### src/rtl/ow_cmd_sequencer.sv
// ow_cmd_sequencer
// ----------------
// Transaction-level sequencer for a 1-Wire slave, placed directly above the
// byte engine (which owns reset/presence detection and bit slots).
// It decodes the ROM commands Read ROM (0x33), Match ROM (0x55) and
// Skip ROM (0xCC), then the function commands Write Scratchpad (0x4E) and
// Read Scratchpad (0xBE). It steers the engine's direction and transmit byte
// and exposes a small scratchpad register file.
//
// Handshake with the engine: byte_valid is a one-cycle pulse per completed
// byte slot (pulses at least 2 clk apart); the response (dir, tx_byte,
// tx_load, state change) is registered and appears exactly 1 clk later.
// tx_load is a one-cycle strobe and is only ever raised together with dir=1.
//
// Ports:
//   clk, reset        system clock, asynchronous active-high reset
//   bus_reset_seen    pulse: 1-Wire reset/presence completed (wins over byte_valid)
//   byte_valid        pulse: byte slot completed in the current direction
//   rx_byte[7:0]      received byte, meaningful with byte_valid while dir=0
//   dir               0 = slave receiving, 1 = slave transmitting
//   tx_byte[7:0]      byte the engine transmits next
//   tx_load           strobe: engine captures tx_byte
//   selected          ROM addressing succeeded, cleared by the next bus reset
//   scratch           scratchpad, byte i at [8i+7:8i]
//   scratch_wr        pulse per scratchpad byte written from the bus
//   cmd_error         pulse on unknown command or Match ROM mismatch
//   state_dbg[2:0]    current state, encoded IDLE=0, ROM_CMD=1, READ_ROM=2,
//                     MATCH_ROM=3, FUNC_CMD=4, WR_SCRATCH=5, RD_SCRATCH=6, DONE=7

module ow_cmd_sequencer #(
    parameter logic [63:0] ROM_ID        = 64'h0000_0000_0000_0001,
    parameter int          SCRATCH_BYTES = 4
) (
    input  logic                       clk,
    input  logic                       reset,
    input  logic                       bus_reset_seen,
    input  logic                       byte_valid,
    input  logic [7:0]                 rx_byte,
    output logic                       dir,
    output logic [7:0]                 tx_byte,
    output logic                       tx_load,
    output logic                       selected,
    output logic [8*SCRATCH_BYTES-1:0] scratch,
    output logic                       scratch_wr,
    output logic                       cmd_error,
    output logic [2:0]                 state_dbg
);

    typedef enum logic [2:0] {
        ST_IDLE       = 3'd0,
        ST_ROM_CMD    = 3'd1,
        ST_READ_ROM   = 3'd2,
        ST_MATCH_ROM  = 3'd3,
        ST_FUNC_CMD   = 3'd4,
        ST_WR_SCRATCH = 3'd5,
        ST_RD_SCRATCH = 3'd6,
        ST_DONE       = 3'd7
    } state_t;

    localparam logic [3:0] ROM_LAST = 4'd7;
    localparam logic [3:0] SCR_LAST = 4'(SCRATCH_BYTES - 1);
    localparam logic [3:0] SCR_CNT  = 4'(SCRATCH_BYTES);

    state_t                     state_q;
    logic                       dir_q;
    logic [7:0]                 tx_byte_q;
    logic                       tx_load_q;
    logic                       selected_q;
    logic [8*SCRATCH_BYTES-1:0] scratch_q;
    logic                       scratch_wr_q;
    logic                       cmd_error_q;
    logic [3:0]                 idx_q;
    logic [8*SCRATCH_BYTES-1:0] snap_q;
    logic [7:0]                 crc_d;

    function automatic logic [7:0] rom_byte(input logic [3:0] i);
        logic [7:0] b;
        b = 8'h00;
        for (int k = 0; k < 8; k++) begin
            if (i == 4'(k)) b = ROM_ID[8*k +: 8];
        end
        return b;
    endfunction

    function automatic logic [7:0] pick_byte(input logic [8*SCRATCH_BYTES-1:0] v,
                                             input logic [3:0]                 i);
        logic [7:0] b;
        b = 8'h00;
        for (int k = 0; k < SCRATCH_BYTES; k++) begin
            if (i == 4'(k)) b = v[8*k +: 8];
        end
        return b;
    endfunction

    // Dallas CRC-8, bits fed LSB-first starting with byte 0.
    function automatic logic [7:0] dallas_crc(input logic [8*SCRATCH_BYTES-1:0] v);
        logic [7:0] c;
        c = 8'h00;
        for (int k = 0; k < 8*SCRATCH_BYTES; k++) begin
            if (c[0] ^ v[k]) c = (c >> 1) ^ 8'h8C;
            else             c = c >> 1;
        end
        return c;
    endfunction

    // CRC follows the entry snapshot, so it is already settled when the
    // final byte is loaded. A zero snapshot after reset gives crc 0.
    assign crc_d = dallas_crc(snap_q);

    always_ff @(posedge clk or posedge reset) begin
        if (reset) begin
            state_q      <= ST_IDLE;
            dir_q        <= 1'b0;
            tx_byte_q    <= 8'h00;
            tx_load_q    <= 1'b0;
            selected_q   <= 1'b0;
            scratch_q    <= '0;
            scratch_wr_q <= 1'b0;
            cmd_error_q  <= 1'b0;
            idx_q        <= 4'd0;
            snap_q       <= '0;
        end else begin
            tx_load_q    <= 1'b0;
            scratch_wr_q <= 1'b0;
            cmd_error_q  <= 1'b0;

            if (bus_reset_seen) begin
                // A coincident byte_valid is dropped on purpose.
                state_q    <= ST_ROM_CMD;
                dir_q      <= 1'b0;
                idx_q      <= 4'd0;
                selected_q <= 1'b0;
            end else if (byte_valid) begin
                case (state_q)
                    ST_ROM_CMD: begin
                        idx_q <= 4'd0;
                        case (rx_byte)
                            8'h33: begin
                                state_q   <= ST_READ_ROM;
                                dir_q     <= 1'b1;
                                tx_byte_q <= rom_byte(4'd0);
                                tx_load_q <= 1'b1;
                            end
                            8'h55: state_q <= ST_MATCH_ROM;
                            8'hCC: begin
                                state_q    <= ST_FUNC_CMD;
                                selected_q <= 1'b1;
                            end
                            default: begin
                                state_q     <= ST_DONE;
                                cmd_error_q <= 1'b1;
                            end
                        endcase
                    end

                    ST_READ_ROM: begin
                        if (idx_q == ROM_LAST) begin
                            state_q <= ST_DONE;
                            dir_q   <= 1'b0;
                            idx_q   <= 4'd0;
                        end else begin
                            idx_q     <= idx_q + 4'd1;
                            tx_byte_q <= rom_byte(idx_q + 4'd1);
                            tx_load_q <= 1'b1;
                        end
                    end

                    ST_MATCH_ROM: begin
                        if (rx_byte != rom_byte(idx_q)) begin
                            state_q     <= ST_DONE;
                            cmd_error_q <= 1'b1;
                            idx_q       <= 4'd0;
                        end else if (idx_q == ROM_LAST) begin
                            state_q    <= ST_FUNC_CMD;
                            selected_q <= 1'b1;
                            idx_q      <= 4'd0;
                        end else begin
                            idx_q <= idx_q + 4'd1;
                        end
                    end

                    ST_FUNC_CMD: begin
                        idx_q <= 4'd0;
                        case (rx_byte)
                            8'h4E: state_q <= ST_WR_SCRATCH;
                            8'hBE: begin
                                state_q   <= ST_RD_SCRATCH;
                                snap_q    <= scratch_q;
                                dir_q     <= 1'b1;
                                tx_byte_q <= pick_byte(scratch_q, 4'd0);
                                tx_load_q <= 1'b1;
                            end
                            default: begin
                                state_q     <= ST_DONE;
                                cmd_error_q <= 1'b1;
                            end
                        endcase
                    end

                    ST_WR_SCRATCH: begin
                        for (int k = 0; k < SCRATCH_BYTES; k++) begin
                            if (idx_q == 4'(k)) scratch_q[8*k +: 8] <= rx_byte;
                        end
                        scratch_wr_q <= 1'b1;
                        if (idx_q == SCR_LAST) begin
                            state_q <= ST_DONE;
                            idx_q   <= 4'd0;
                        end else begin
                            idx_q <= idx_q + 4'd1;
                        end
                    end

                    ST_RD_SCRATCH: begin
                        // idx counts completed bytes; byte SCRATCH_BYTES is the CRC.
                        if (idx_q == SCR_CNT) begin
                            state_q <= ST_DONE;
                            dir_q   <= 1'b0;
                            idx_q   <= 4'd0;
                        end else begin
                            idx_q     <= idx_q + 4'd1;
                            tx_load_q <= 1'b1;
                            if (idx_q == SCR_LAST) tx_byte_q <= crc_d;
                            else                   tx_byte_q <= pick_byte(snap_q, idx_q + 4'd1);
                        end
                    end

                    // IDLE (never addressed) and DONE ignore bytes.
                    default: ;
                endcase
            end
        end
    end

    assign dir        = dir_q;
    assign tx_byte    = tx_byte_q;
    assign tx_load    = tx_load_q;
    assign selected   = selected_q;
    assign scratch    = scratch_q;
    assign scratch_wr = scratch_wr_q;
    assign cmd_error  = cmd_error_q;
    assign state_dbg  = state_q;

endmodule

### config.mk
export PLATFORM = ihp-sg13g2
export DESIGN_NAME = ow_cmd_sequencer
export DESIGN_NICKNAME = d
export VERILOG_FILES = /design/src/rtl/ow_cmd_sequencer.sv
export SDC_FILE = /design/constraint.sdc
export NUM_CORES = 1
export LEC_CHECK = 0
export BUFFER_PORTS_ARGS = -buffer_cell sg13g2_buf_2
export CORE_MARGIN = 20
export CORE_UTILIZATION = 32
export DETAILED_ROUTE_END_ITERATION = 12
export HOLD_SLACK_MARGIN = 0.15
export PLACE_DENSITY_LB_ADDON = 0.25
export SYNTH_ARGS = -nofsm -noshare
export SYNTH_HDL_FRONTEND = slang
export SYNTH_SLANG_ARGS = --single-unit
export TNS_END_PERCENT = 50
### constraint.sdc
create_clock -name clk -period 1.9 [get_ports clk]
set_input_delay 0.095 -clock clk [delete_from_list [all_inputs] [get_ports clk]]
set_output_delay 0.095 -clock clk [all_outputs]
set_load 0.005 [all_outputs]
Yosys cells after proc, flatten, opt, wreduce, memory -nomap -nowiden. Cells that the tools add are included.

Memories kept: 0. Memory bits (read-only): 0. Register bits: 84. Output and inout port bits: 48. Word-level logic and storage cells: 244. Bits in latches: 0. Memory bits (writable): 0.

Muxes and demuxes: 107. Magnitude comparators: 0. Add/subtract/negate cells: 1. Bitwise logic cells: 63. Shift-type cells: 0. Multipliers: 0. Reduce and logical (&&, ||, !) cells: 21. Equal/unequal tests: 39. Div/mod/pow operators: 0.

Operators by type and width (number): two-way mux 8 bit (58); NOT 2 -> 3 bit (31); equality test 4 x 3 -> 1 bit (second input constant) (8); case mux 8 bit (4 select lines) (1); XOR 1 bit (31); two-way mux 1 bit (27); two-way mux 4 bit (6); inequality test 3 bit (second input constant) (8); two-way mux 3 bit (7); case mux 4 bit (5 select lines) (1); AND reduction 4 bit (5); case mux 3 bit (6 select lines) (1); equality test 4 x 2 -> 1 bit (second input constant) (4); equality test 8 x 7 -> 1 bit (second input constant) (2); equality test 8 bit (second input constant) (2); AND reduction 6 bit (2); equality test 3 bit (second input constant) (3); case mux 3 bit (3 select lines) (1); equality test 4 x 1 -> 1 bit (second input constant) (2); equality test 8 x 6 -> 1 bit (second input constant) (1); logical NOT 4 bit (2); inequality test 2 bit (second input constant) (4); inequality test 8 bit (1); case mux 1 bit (4 select lines) (2); 19 further kinds (21).

Longest topological paths before layout. Gate-level depths: netlist of run 1.

Word-level depth: 66. Depth in mapped cells: 11. Depth with buffers taken out: 9.

Worst setup path after synthesis of run 1. Ideal clock, no wire load.

Path kind: reg2reg. From: reg snap_q[7]. To: reg tx_byte_q[0], in the netlist tx_byte[0]. Buffers on the path: 1. Data arrival time: 1.553 ns. Clock period less this slack: 1.680 ns. Required time: 1.773 ns. Setup slack: 0.220 ns. Cell stages (with the launch flop): 11. Cells stage by stage: dfrbpq_1 buf_8 xnor2_1 xnor2_1 xor2_1 xnor2_1 xnor2_1 xnor2_1 xnor2_1 a21oi_1 o21ai_1.

Cells in the longest elaborated chain, start to end: 39.

Ends and longest elaborated chain: from (decl) (line 73) `logic [8*SCRATCH_BYTES-1:0] snap_q;`; from (signal assigned) (line 188) `snap_q <= scratch_q;`; XOR 1 bit * (line 100) `if (c[0] ^ v[k]) c = (c >> 1) ^ 8'h8C;`; two-way mux 8 bit * (3 in a row) (line 100); XOR 1 bit / two-way mux 8 bit (equally long branches) (line 100); two-way mux 8 bit * (3 in a row) (line 100); XOR 1 bit, or another cell as far along (line 100); two-way mux 8 bit * (3 in a row) (line 100); XOR 1 bit, or another cell as far along (line 100); two-way mux 8 bit * (line 100); (+13 left out); two-way mux 8 bit * (3 in a row) (line 100); XOR 1 bit / two-way mux 8 bit (equally long branches) (line 100); two-way mux 8 bit * (line 100); NOT 2 -> 3 bit (no source line) / XOR 1 bit (equally long branches); two-way mux 8 bit * (3 in a row) (line 100); two-way mux 8 bit * (line 222) `if (idx_q == SCR_LAST) tx_byte_q <= crc_d;`; two-way mux 8 bit * (line 215) `if (idx_q == SCR_CNT) begin`; case mux 8 bit (4 select lines) * (line 134) `case (state_q)`; to (signal assigned) (line 141) `tx_byte_q <= rom_byte(4'd0);`; to (signal assigned) (line 222); to (signal assigned) (line 223) `else tx_byte_q <= pick_byte(snap_q, idx_q + 4'd1);`; to (decl) (line 66) `logic [7:0] tx_byte_q;`.

Every way passes the cells marked *. The select of a mux whose other input is x is not followed. A chain may end at the register's enable or synchronous reset.

Final worst setup path of run 1.
From: in rx_byte[0]. To: reg tx_byte_q[3], in the netlist tx_byte[3].

Cells in the longest elaborated chain, start to end: 3.

Ends and longest elaborated chain: from (decl) (line 38) `input logic [7:0] rx_byte,`; equality test 8 x 6 -> 1 bit / equality test 8 bit (equally long branches) (line 137, 184); inequality test 2 bit (no source line); AND reduction 7 bit (no source line) *; to (signal assigned) (line 141); to (signal assigned) (line 163) `tx_byte_q <= rom_byte(idx_q + 4'd1);`; to (signal assigned) (line 190) `tx_byte_q <= pick_byte(scratch_q, 4'd0);`.

Every way passes the cells marked *; elsewhere a longest branch is shown, timed or not.

==> impl_metrics.env, run 1 <==
export IMPL_synth_avg_cell_area_um2=18.1
export IMPL_hold_class="input pin to async pin"
export IMPL_start_util_pct=32.9
export IMPL_rr_worst_depth=9
export IMPL_drv_cap=0
export IMPL_synth_seq_area_share_pct=46.3
export IMPL_die_area_mm2=0.0427
export IMPL_crit_end="tx_byte[3]"
export IMPL_h_tree_depth=4
export IMPL_reg2reg_slack_ns=0.16
export IMPL_crit_type="input pin to flip-flop"
export IMPL_critPathLaunchType="input pin"
export IMPL_fin_crit_sh_pct=92.7
export IMPL_drv_slew=0
export IMPL_dieHeight_um=207
export IMPL_hold_ws_ns=0.172
export IMPL_powerDensity_mw_per_mm2=460
export IMPL_ys_seq_elements=84
export IMPL_timing_final_ws_setup_ns=0.138
export IMPL_cts_buffers=17
export IMPL_final_area_mm2=0.0104
export IMPL_busiest_layer="Metal2"
export IMPL_drc=0
export IMPL_grt_pass1_wl_mm=29.7
export IMPL_area_growth_pct=17.1
export IMPL_avgViaCountPerCell=6.22
export IMPL_rsz0062_at_grt="false"
export IMPL_crit_required_ns=2.07
export IMPL_clk_latency_ns=0.30
export IMPL_wirelength_mm=19.7
export IMPL_drtAntennaViolNets=0
export IMPL_p_total_mw=4.79
export IMPL_finalSetupViolations=0
export IMPL_final_util_pct=38.6
export IMPL_grt_antenna_before_repair=0
export IMPL_use_metal2_pct=15.6
export IMPL_hold_violations=0
export IMPL_drt_wirelength_per_cell_um=32.7
export IMPL_r2r_start="snap_q[2]"
export IMPL_dp_cells=567
export IMPL_n_antenna_cell=0
export IMPL_clockBufferDepth=2
export IMPL_yosys_cell_types_count=30
export IMPL_synth_fp_nets=504
export IMPL_n_tap_cell=0
export IMPL_rows=43
export IMPL_drt_iter0_drc=163
export IMPL_overflow=0
export IMPL_cts_sinks=84
export IMPL_fin_cells=603
export IMPL_cts_root_buf="buf_8"
export IMPL_final_cell_mix="dfrbpq_1, mux2_1, xnor2_1, buf_2, buf_1"
export IMPL_worst_setup_path_end_kind="flip-flop"
export IMPL_cts_tree="done"
export IMPL_final_layout_size_suffix_gt1_share_pct=13.8
export IMPL_io_pins=60
export IMPL_worstSetupStartpoint="rx_byte[0]"
export IMPL_slew_limit_headroom_pct=86.5
export IMPL_clkTransAtPathRegs_ns=0.03
export IMPL_routabilityCongestion=0.514
export IMPL_grt_pass1_vias=4017
export IMPL_fmax_ghz=0.568
export IMPL_first_pass_iters=4
export IMPL_arrival_ns=1.94
export IMPL_violations="fanout limit"
export IMPL_io_buffers=59
export IMPL_place_ws_ns=0.120
export IMPL_crit_fanout=7
export IMPL_grt_metal3_usage_pct=10.4
export IMPL_irDropWorstVdd_v=0.00994
export IMPL_layout_nets=605
export IMPL_synthesis_area_mm2=0.00889
export IMPL_finalSetupTns_ns=0
export IMPL_period_needed_ns=1.76
export IMPL_synthCells=492
export IMPL_dp_hpwl_mm=15.8
export IMPL_p_leak_nw=1090
export IMPL_grt_use_metal4_pct=0
export IMPL_grt_max_degree=17
export IMPL_fp_dieW_um=207
export IMPL_final_common_cell="dfrbpq_1"
export IMPL_vias=3750
export IMPL_rr_endpoint="tx_byte[3]"
export IMPL_placed_cell_area_mm2=0.00949
export IMPL_fin_skew_ns=0.0105
export IMPL_tightest_slew_ns=0.339
export IMPL_ys_warn_count=1
export IMPL_status="finished with violations"
export IMPL_grt_total_usage_pct=6.36
export IMPL_core_area_mm2=0.0270
export IMPL_drv_fanout=1
[report_power, final]
group	total, mW	internal [mW]	switching [mW]
clock network	1.87	1.28	0.591
registers	2.63	2.54	0.0876
logic	0.295	0.149	0.146
total	4.79	3.97	0.825
[cell usage after synthesis (all sizes together)]
cell type   n  area (µm²)
dfrbpq     84        4120
mux2       72        1310
xnor2      64         929
buf        40         352
o21ai      34         308
nor2       27         200
a21oi      24         218
xor2       21         305
nand2      20         149
a22oi      16         174
inv        15        81.6
nor2b      14         127
nand3      13         118
nand2b     10        90.7
nor3        8        72.6
or2         7        63.5
a21o        5        63.5
and2        5        45.4
a221oi      4        58.1
and3        3        38.1
nor4        3        43.5
nand4       2        21.8
nand3b      1        12.7
[worst max-delay path: stages]
cell and delay (ns):
dlygate4sd3_1 0.36, buf_2 0.13, nand2b_1 0.13, nor4_2 0.20, a21oi_1 0.12, o21ai_1 0.17
nor2b_1 0.26, buf_1 0.19, buf_1 0.12, nand2b_1 0.06, o21ai_1 0.08
[what timing repair did]
item	4_1_cts	5_1_grt
setup endpoints to repair	0	3
endpoints found under the hold margin	17	0
gates resized for setup	0	1
setup buffers	0	1
hold buffers	6	0
[sequential cells by signal, indices dropped and copies added, names as in the netlist, 3 cells and up]
register,flops
idx_q,4
scratch,32
snap_q,32
state_dbg,3
tx_byte,8
[worst min path at each step]
stage                              to  slack, ns  cells past startpoint
final                     scratch[25]       0.17                      2
after global routing      scratch[25]       0.19                      2
after global placement     tx_byte[5]       0.28                      2
after detailed placement   tx_byte[7]       0.28                      2
after CTS                 scratch[23]       0.17                      2
after floorplan              selected       0.21                      2
[metal layers]
metal | up-vias | wire length [µm]
Metal4 | 0 | 246
Metal2 | 1741 | 10500
Metal1 | 1951 | -
Metal5 | - | 0
Metal3 | 58 | 8980
[final cells by class]
type | instances | area [µm²]
Fill cell | 1687 | 16600
Sequential cell | 84 | 4120
Inverter | 15 | 81.6
Timing Repair Buffer | 122 | 1060
Multi-Input combinational cell | 353 | 4350
Clock buffer | 17 | 749
Clock inverter | 12 | 65.3
[kinds of logic (layout without fill, tap and decap cells)]
family	Yosys count	in the layout	synth area share, %
AND/OR/NAND/NOR	113	113	11.0
XOR/XNOR	85	85	13.9
flip-flops	84	84	46.3
AO/OA/AOI/OAI	83	83	9.23
multiplexers	72	72	14.7
buffers and inverters	55	166	4.88
No activity file was read; power rests on OpenSTA's default activity.
==> run 2: changes to the inputs <==
Settings changed: CORE_ASPECT_RATIO from default to 0.6.
==> run 2 against run 1 <==
Against the previous run: the flow still finishes with violations (fanout limit); die area up 1.0%; worst hold slack improved by 0.051 ns; total power is 0.72% higher; final area is 0.45% higher; global-route usage rose by 0.34 points; register-to-register slack worse by 0.06 ns; sequential share of layout area decreased by 0.18 points; sequential cell count unchanged; largest cell class unchanged; largest power group unchanged.
==> impl_metrics.env, run 2 (synthesized netlist as in run 1, its figures left out) <==
export IMPL_routabilityCongestion=0.485
export IMPL_rr_endpoint="tx_byte[2]"
export IMPL_p_sw_share_pct=17.8
export IMPL_wirelength_mm=21.4
export IMPL_ctsResizeCount=0
export IMPL_vias=3849
export IMPL_clockPowerShare_pct=39.2
export IMPL_hold_class="input pin to flip-flop"
export IMPL_rows=33
export IMPL_fmax_ghz=0.556
export IMPL_dp_hpwl_mm=17.0
export IMPL_fp_dieW_um=255
export IMPL_layout_nets=612
export IMPL_crit_type="flip-flop to flip-flop"
export IMPL_first_pass_iters=4
export IMPL_metal4_wirelength_um=332
export IMPL_cts_sinks=84
export IMPL_drv_fanout=1
export IMPL_fin_skew_ns=0.00555
export IMPL_reg2reg_slack_ns=0.10
export IMPL_tightest_slew_ns=0.358
export IMPL_power_frac_seq_pct=54.5
export IMPL_final_util_pct=39.0
export IMPL_place_ws_ns=0.107
export IMPL_arrival_ns=1.97
export IMPL_powerDensity_mw_per_mm2=462
export IMPL_n_antenna_cell=0
export IMPL_die_area_mm2=0.0432
export IMPL_slew_limit_headroom_pct=85.7
export IMPL_drt_iter0_drc=168
export IMPL_wirelength_metal2_mm=9.76
export IMPL_switchingPower_uw=858
export IMPL_start_util_pct=33.2
export IMPL_rsz0062_at_grt="true"
export IMPL_wl_metal3_mm=11.3
export IMPL_r2r_start="snap_q[7]"
export IMPL_violations="fanout limit"
export IMPL_avgViaCountPerCell=6.31
export IMPL_hold_violations=0
export IMPL_n_tap_cell=0
export IMPL_status="finished with violations"
export IMPL_drv_cap=0
export IMPL_critPathLaunchType="flip-flop"
export IMPL_dieHeight_um=169
export IMPL_p_int_mw=3.97
export IMPL_drt_wirelength_per_cell_um=35.2
export IMPL_holdPathEnd="scratch[0]"
export IMPL_irDropWorstVdd_v=0.00466
export IMPL_holdPathStages=4
export IMPL_rr_worst_depth=9
export IMPL_period_needed_ns=1.80
export IMPL_io_pins=60
export IMPL_final_cell_mix="dfrbpq_1, mux2_1, xnor2_1, buf_2, buf_1"
export IMPL_final_common_cell="dfrbpq_1"
export IMPL_hp_start="rx_byte[0]"
export IMPL_p_leak_nw=1080
export IMPL_finalSetupViolations=0
export IMPL_drv_slew=0
export IMPL_grt_total_usage_pct=6.69
export IMPL_clkTransAtPathRegs_ns=0.03
export IMPL_grt_max_degree=17
export IMPL_overflow=0
export IMPL_cts_tree="done"
export IMPL_fin_crit_sh_pct=94.6
export IMPL_io_buffers=59
export IMPL_final_layout_size_suffix_gt1_share_pct=13.8
export IMPL_timing_final_ws_setup_ns=0.102
export IMPL_drc=0
export IMPL_clockBufferDepth=2
export IMPL_crit_fanout=5
export IMPL_p_total_mw=4.83
export IMPL_area_growth_pct=17.6
export IMPL_core_area_mm2=0.0268
export IMPL_grt_antenna_before_repair=0
export IMPL_drtAntennaViolNets=0
export IMPL_hold_ws_ns=0.224
export IMPL_grt_pass1_wl_mm=31.5
export IMPL_h_tree_depth=4
export IMPL_crit_required_ns=2.07
export IMPL_cts_buffers=17
export IMPL_cts_root_buf="buf_8"
export IMPL_pwr_share_comb_pct=6.3
export IMPL_grt_pass1_vias=4121
export IMPL_clk_latency_ns=0.30
export IMPL_worst_setup_path_end_kind="flip-flop"
[run 2: routing by layer]
layer,GRT usage (%),share of wire [%]
Metal5,0,0
Metal2,14.0,46
Metal3,12.8,53
Metal4,0,1.5
[run 2: worst max path at each step]
stage / cells past startpoint / end / slack [ns] / start
floorplan: 1 / cmd_error / 0.14 / reset
global placement: 9 / tx_byte[0] / 0.19 / snap_q[7]
detailed placement: 9 / tx_byte[2] / 0.11 / snap_q[2]
CTS: 9 / tx_byte[2] / 0.09 / snap_q[2]
global route: 10 / tx_byte[7] / -0.02 / snap_q[2]
finish: 9 / tx_byte[2] / 0.10 / snap_q[7]
[run 2: layout make-up]
type	instances	area [µm²]
fill	1672	16400
clock inverter	12	65.3
inverter	15	81.6
sequential	84	4120
multi-input combinational	353	4350
clock buffer	17	749
timing repair buffer	129	1100
[run 2: through the flow]
step	setup TNS, ns	std cells	instance area (µm²)
after floorplan	0	492	8890
final	0	610	10500
after CTS	0	606	10400
after detailed placement	0	571	9520
after global placement	0	571	9520
after global routing	-0.0221	610	10500
[run 2: power by group through the flow]
stage	registers, mW	logic (mW)	clock network [mW]
after floorplan	2.62	0.149	0
after global placement	2.66	0.303	0
after detailed placement	2.66	0.305	0
after CTS	2.64	0.313	1.91
after global routing	2.65	0.340	1.97
final	2.63	0.305	1.89
[run 2: repair_timing]
item                       4_1_cts  5_1_grt
hold buffers                     6        0
setup buffers                    0        4
hold endpoints to repair        14        0
setup endpoints to repair        0        5
[run 2: worst max-delay path, cell delays in order (launching register included)]
cell      delay [ns]
dfrbpq_1        0.25
xnor2_1         0.16
xnor2_1         0.27
xor2_1          0.17
xnor2_1         0.14
xnor2_1         0.18
xnor2_1         0.17
xnor2_1         0.11
xnor2_1         0.12
o21ai_1         0.09
==> run 3: changes to the inputs <==
Settings changed: PLACE_DENSITY_LB_ADDON 0.25 to default.
==> run 3 against run 2 <==
Against the previous run: the run still ends with fanout limit unresolved; sequential cell count is the same; count of clock-buffer cells in the layout is the same; via count shrank 1.3%; cell count shrank 1.3%; clock skew grew 0.0080 ns; sequential power is essentially flat; critical endpoint is now tx_byte[1]; register-to-register slack is essentially flat.
==> impl_metrics.env, run 3 (synthesized netlist as in run 1, its figures left out) <==
export IMPL_status="finished with violations"
export IMPL_violations="fanout limit"
export IMPL_grt_total_usage_pct=6.27
export IMPL_final_area_mm2=0.0104
export IMPL_cts_buffers=17
export IMPL_fmax_ghz=0.552
export IMPL_layout_nets=604
export IMPL_n_antenna_cell=0
export IMPL_drc=0
export IMPL_worst_setup_path_end_kind="flip-flop"
export IMPL_drv_slew=0
export IMPL_dieHeight_um=169
export IMPL_wirelength_mm=20.3
export IMPL_wirelength_metal2_mm=9.50
export IMPL_reg2reg_slack_ns=0.09
export IMPL_drv_cap=0
export IMPL_fin_cells=602
export IMPL_p_total_mw=4.80
export IMPL_area_growth_pct=17.3
export IMPL_dp_cells=563
export IMPL_slew_limit_headroom_pct=85.3
export IMPL_cp_common_cell="xnor2_1"
export IMPL_overflow=0
export IMPL_clk_latency_ns=0.31
export IMPL_io_pins=60
export IMPL_avgViaCountPerCell=6.31
export IMPL_clkTransAtPathRegs_ns=0.03
export IMPL_die_area_mm2=0.0432
export IMPL_core_area_mm2=0.0268
export IMPL_dp_hpwl_mm=16.4
export IMPL_hold_ws_ns=0.164
export IMPL_clockBufferDepth=2
export IMPL_io_buffers=59
export IMPL_first_pass_iters=4
export IMPL_finalSetupViolations=0
export IMPL_hold_violations=0
export IMPL_top_layer_used="Metal5"
export IMPL_metal4_wirelength_um=363
export IMPL_start_util_pct=33.2
export IMPL_cts_tree="done"
export IMPL_irDropWorstVdd_v=0.00259
export IMPL_final_common_cell="dfrbpq_1"
export IMPL_placed_cell_area_mm2=0.00947
export IMPL_finalSetupTns_ns=0
export IMPL_crit_required_ns=2.08
export IMPL_crit_fanout=6
export IMPL_n_tap_cell=0
export IMPL_cts_sinks=84
export IMPL_fin_crit_sh_pct=95.4
export IMPL_fp_dieW_um=255
export IMPL_powerDensity_mw_per_mm2=460
export IMPL_grt_pass1_vias=4070
export IMPL_timing_final_ws_setup_ns=0.0878
export IMPL_fin_skew_ns=0.0135
export IMPL_path_cells="xnor2_1 > xor2_1 > xnor2_1 > xnor2_1 > xnor2_1 > xnor2_1 > xnor2_1 > xnor2_1 > o21ai_1"
export IMPL_rsz0062_at_grt="false"
export IMPL_rows=33
export IMPL_grt_pass1_wl_mm=29.9
export IMPL_cp_num_buf_inv=0
export IMPL_drt_iter0_drc=157
export IMPL_tightest_slew_ns=0.370
export IMPL_critPathLaunchType="flip-flop"
export IMPL_slowest_delay_ns=0.29
export IMPL_drtAntennaViolNets=0
export IMPL_h_tree_depth=4
export IMPL_p_leak_nw=1080
export IMPL_period_needed_ns=1.81
export IMPL_vias=3798
export IMPL_arrival_ns=1.99
export IMPL_routabilityCongestion=0.487
export IMPL_drt_wirelength_per_cell_um=33.7
export IMPL_final_util_pct=38.9
export IMPL_drv_fanout=1
export IMPL_final_cell_mix="dfrbpq_1, mux2_1, xnor2_1, buf_2, buf_1"
export IMPL_place_ws_ns=0.117
export IMPL_grt_max_degree=17
export IMPL_cts_root_buf="buf_8"
export IMPL_crit_type="flip-flop to flip-flop"
export IMPL_hold_class="input pin to async pin"
export IMPL_grt_antenna_before_repair=0
export IMPL_cpMaxStageDelayCell="dfrbpq_1"
export IMPL_final_layout_size_suffix_gt1_share_pct=13.8
export IMPL_path_delay_family="XOR/XNOR gates"
export IMPL_wl_metal3_mm=10.4
[run 3: final timing paths]
kind,from,endpoint,cells after the start
setup / recovery,snap_q[0],tx_byte[1],9
hold / removal,reset,idx_q[2],2
setup reg to reg,snap_q[0],tx_byte[1],9
hold reg to reg,tx_byte[7],tx_byte[7],2
max in group asynchronous,reset,snap_q[11],4
min in group clk,rx_byte[5],scratch[13],3
[run 3: layout make-up]
class,instances,area [µm²]
Sequential cell,84,4120
Inverter,15,81.6
Clock inverter,12,65.3
Clock buffer,17,749
Timing Repair Buffer,121,1070
Fill cell,1654,16400
Multi-Input combinational cell,353,4350
[run 3: repair_timing]
| item | CTS | global route |
|---|---|---|
| hold buffers | 8 | 0 |
| resized for setup | 0 | 0 |
| setup buffers | 0 | 2 |
| setup endpoints to repair | 0 | 3 |
| hold endpoints to repair | 29 | 0 |
[run 3: worst register-to-register path, stage delays in order (launching register included)]
cell and delay (ns):
dfrbpq_1 0.29, xnor2_1 0.20, xor2_1 0.21, xnor2_1 0.15
xnor2_1 0.13, xnor2_1 0.17, xnor2_1 0.19, xnor2_1 0.12
xnor2_1 0.13, o21ai_1 0.11
[run 3: per-layer routing]
layer / up-vias / GRT usage (%)
Metal5: - / 0
Metal4: 3 / 0.0920
Metal3: 75 / 11.9
Metal2: 1776 / 13.2
Metal1: 1944 / -
[run 3: power by group]
part / switching (mW) / internal (mW)
combinational: 0.157 / 0.150
sequential: 0.0799 / 2.54
clock: 0.594 / 1.28
total: 0.831 / 3.97
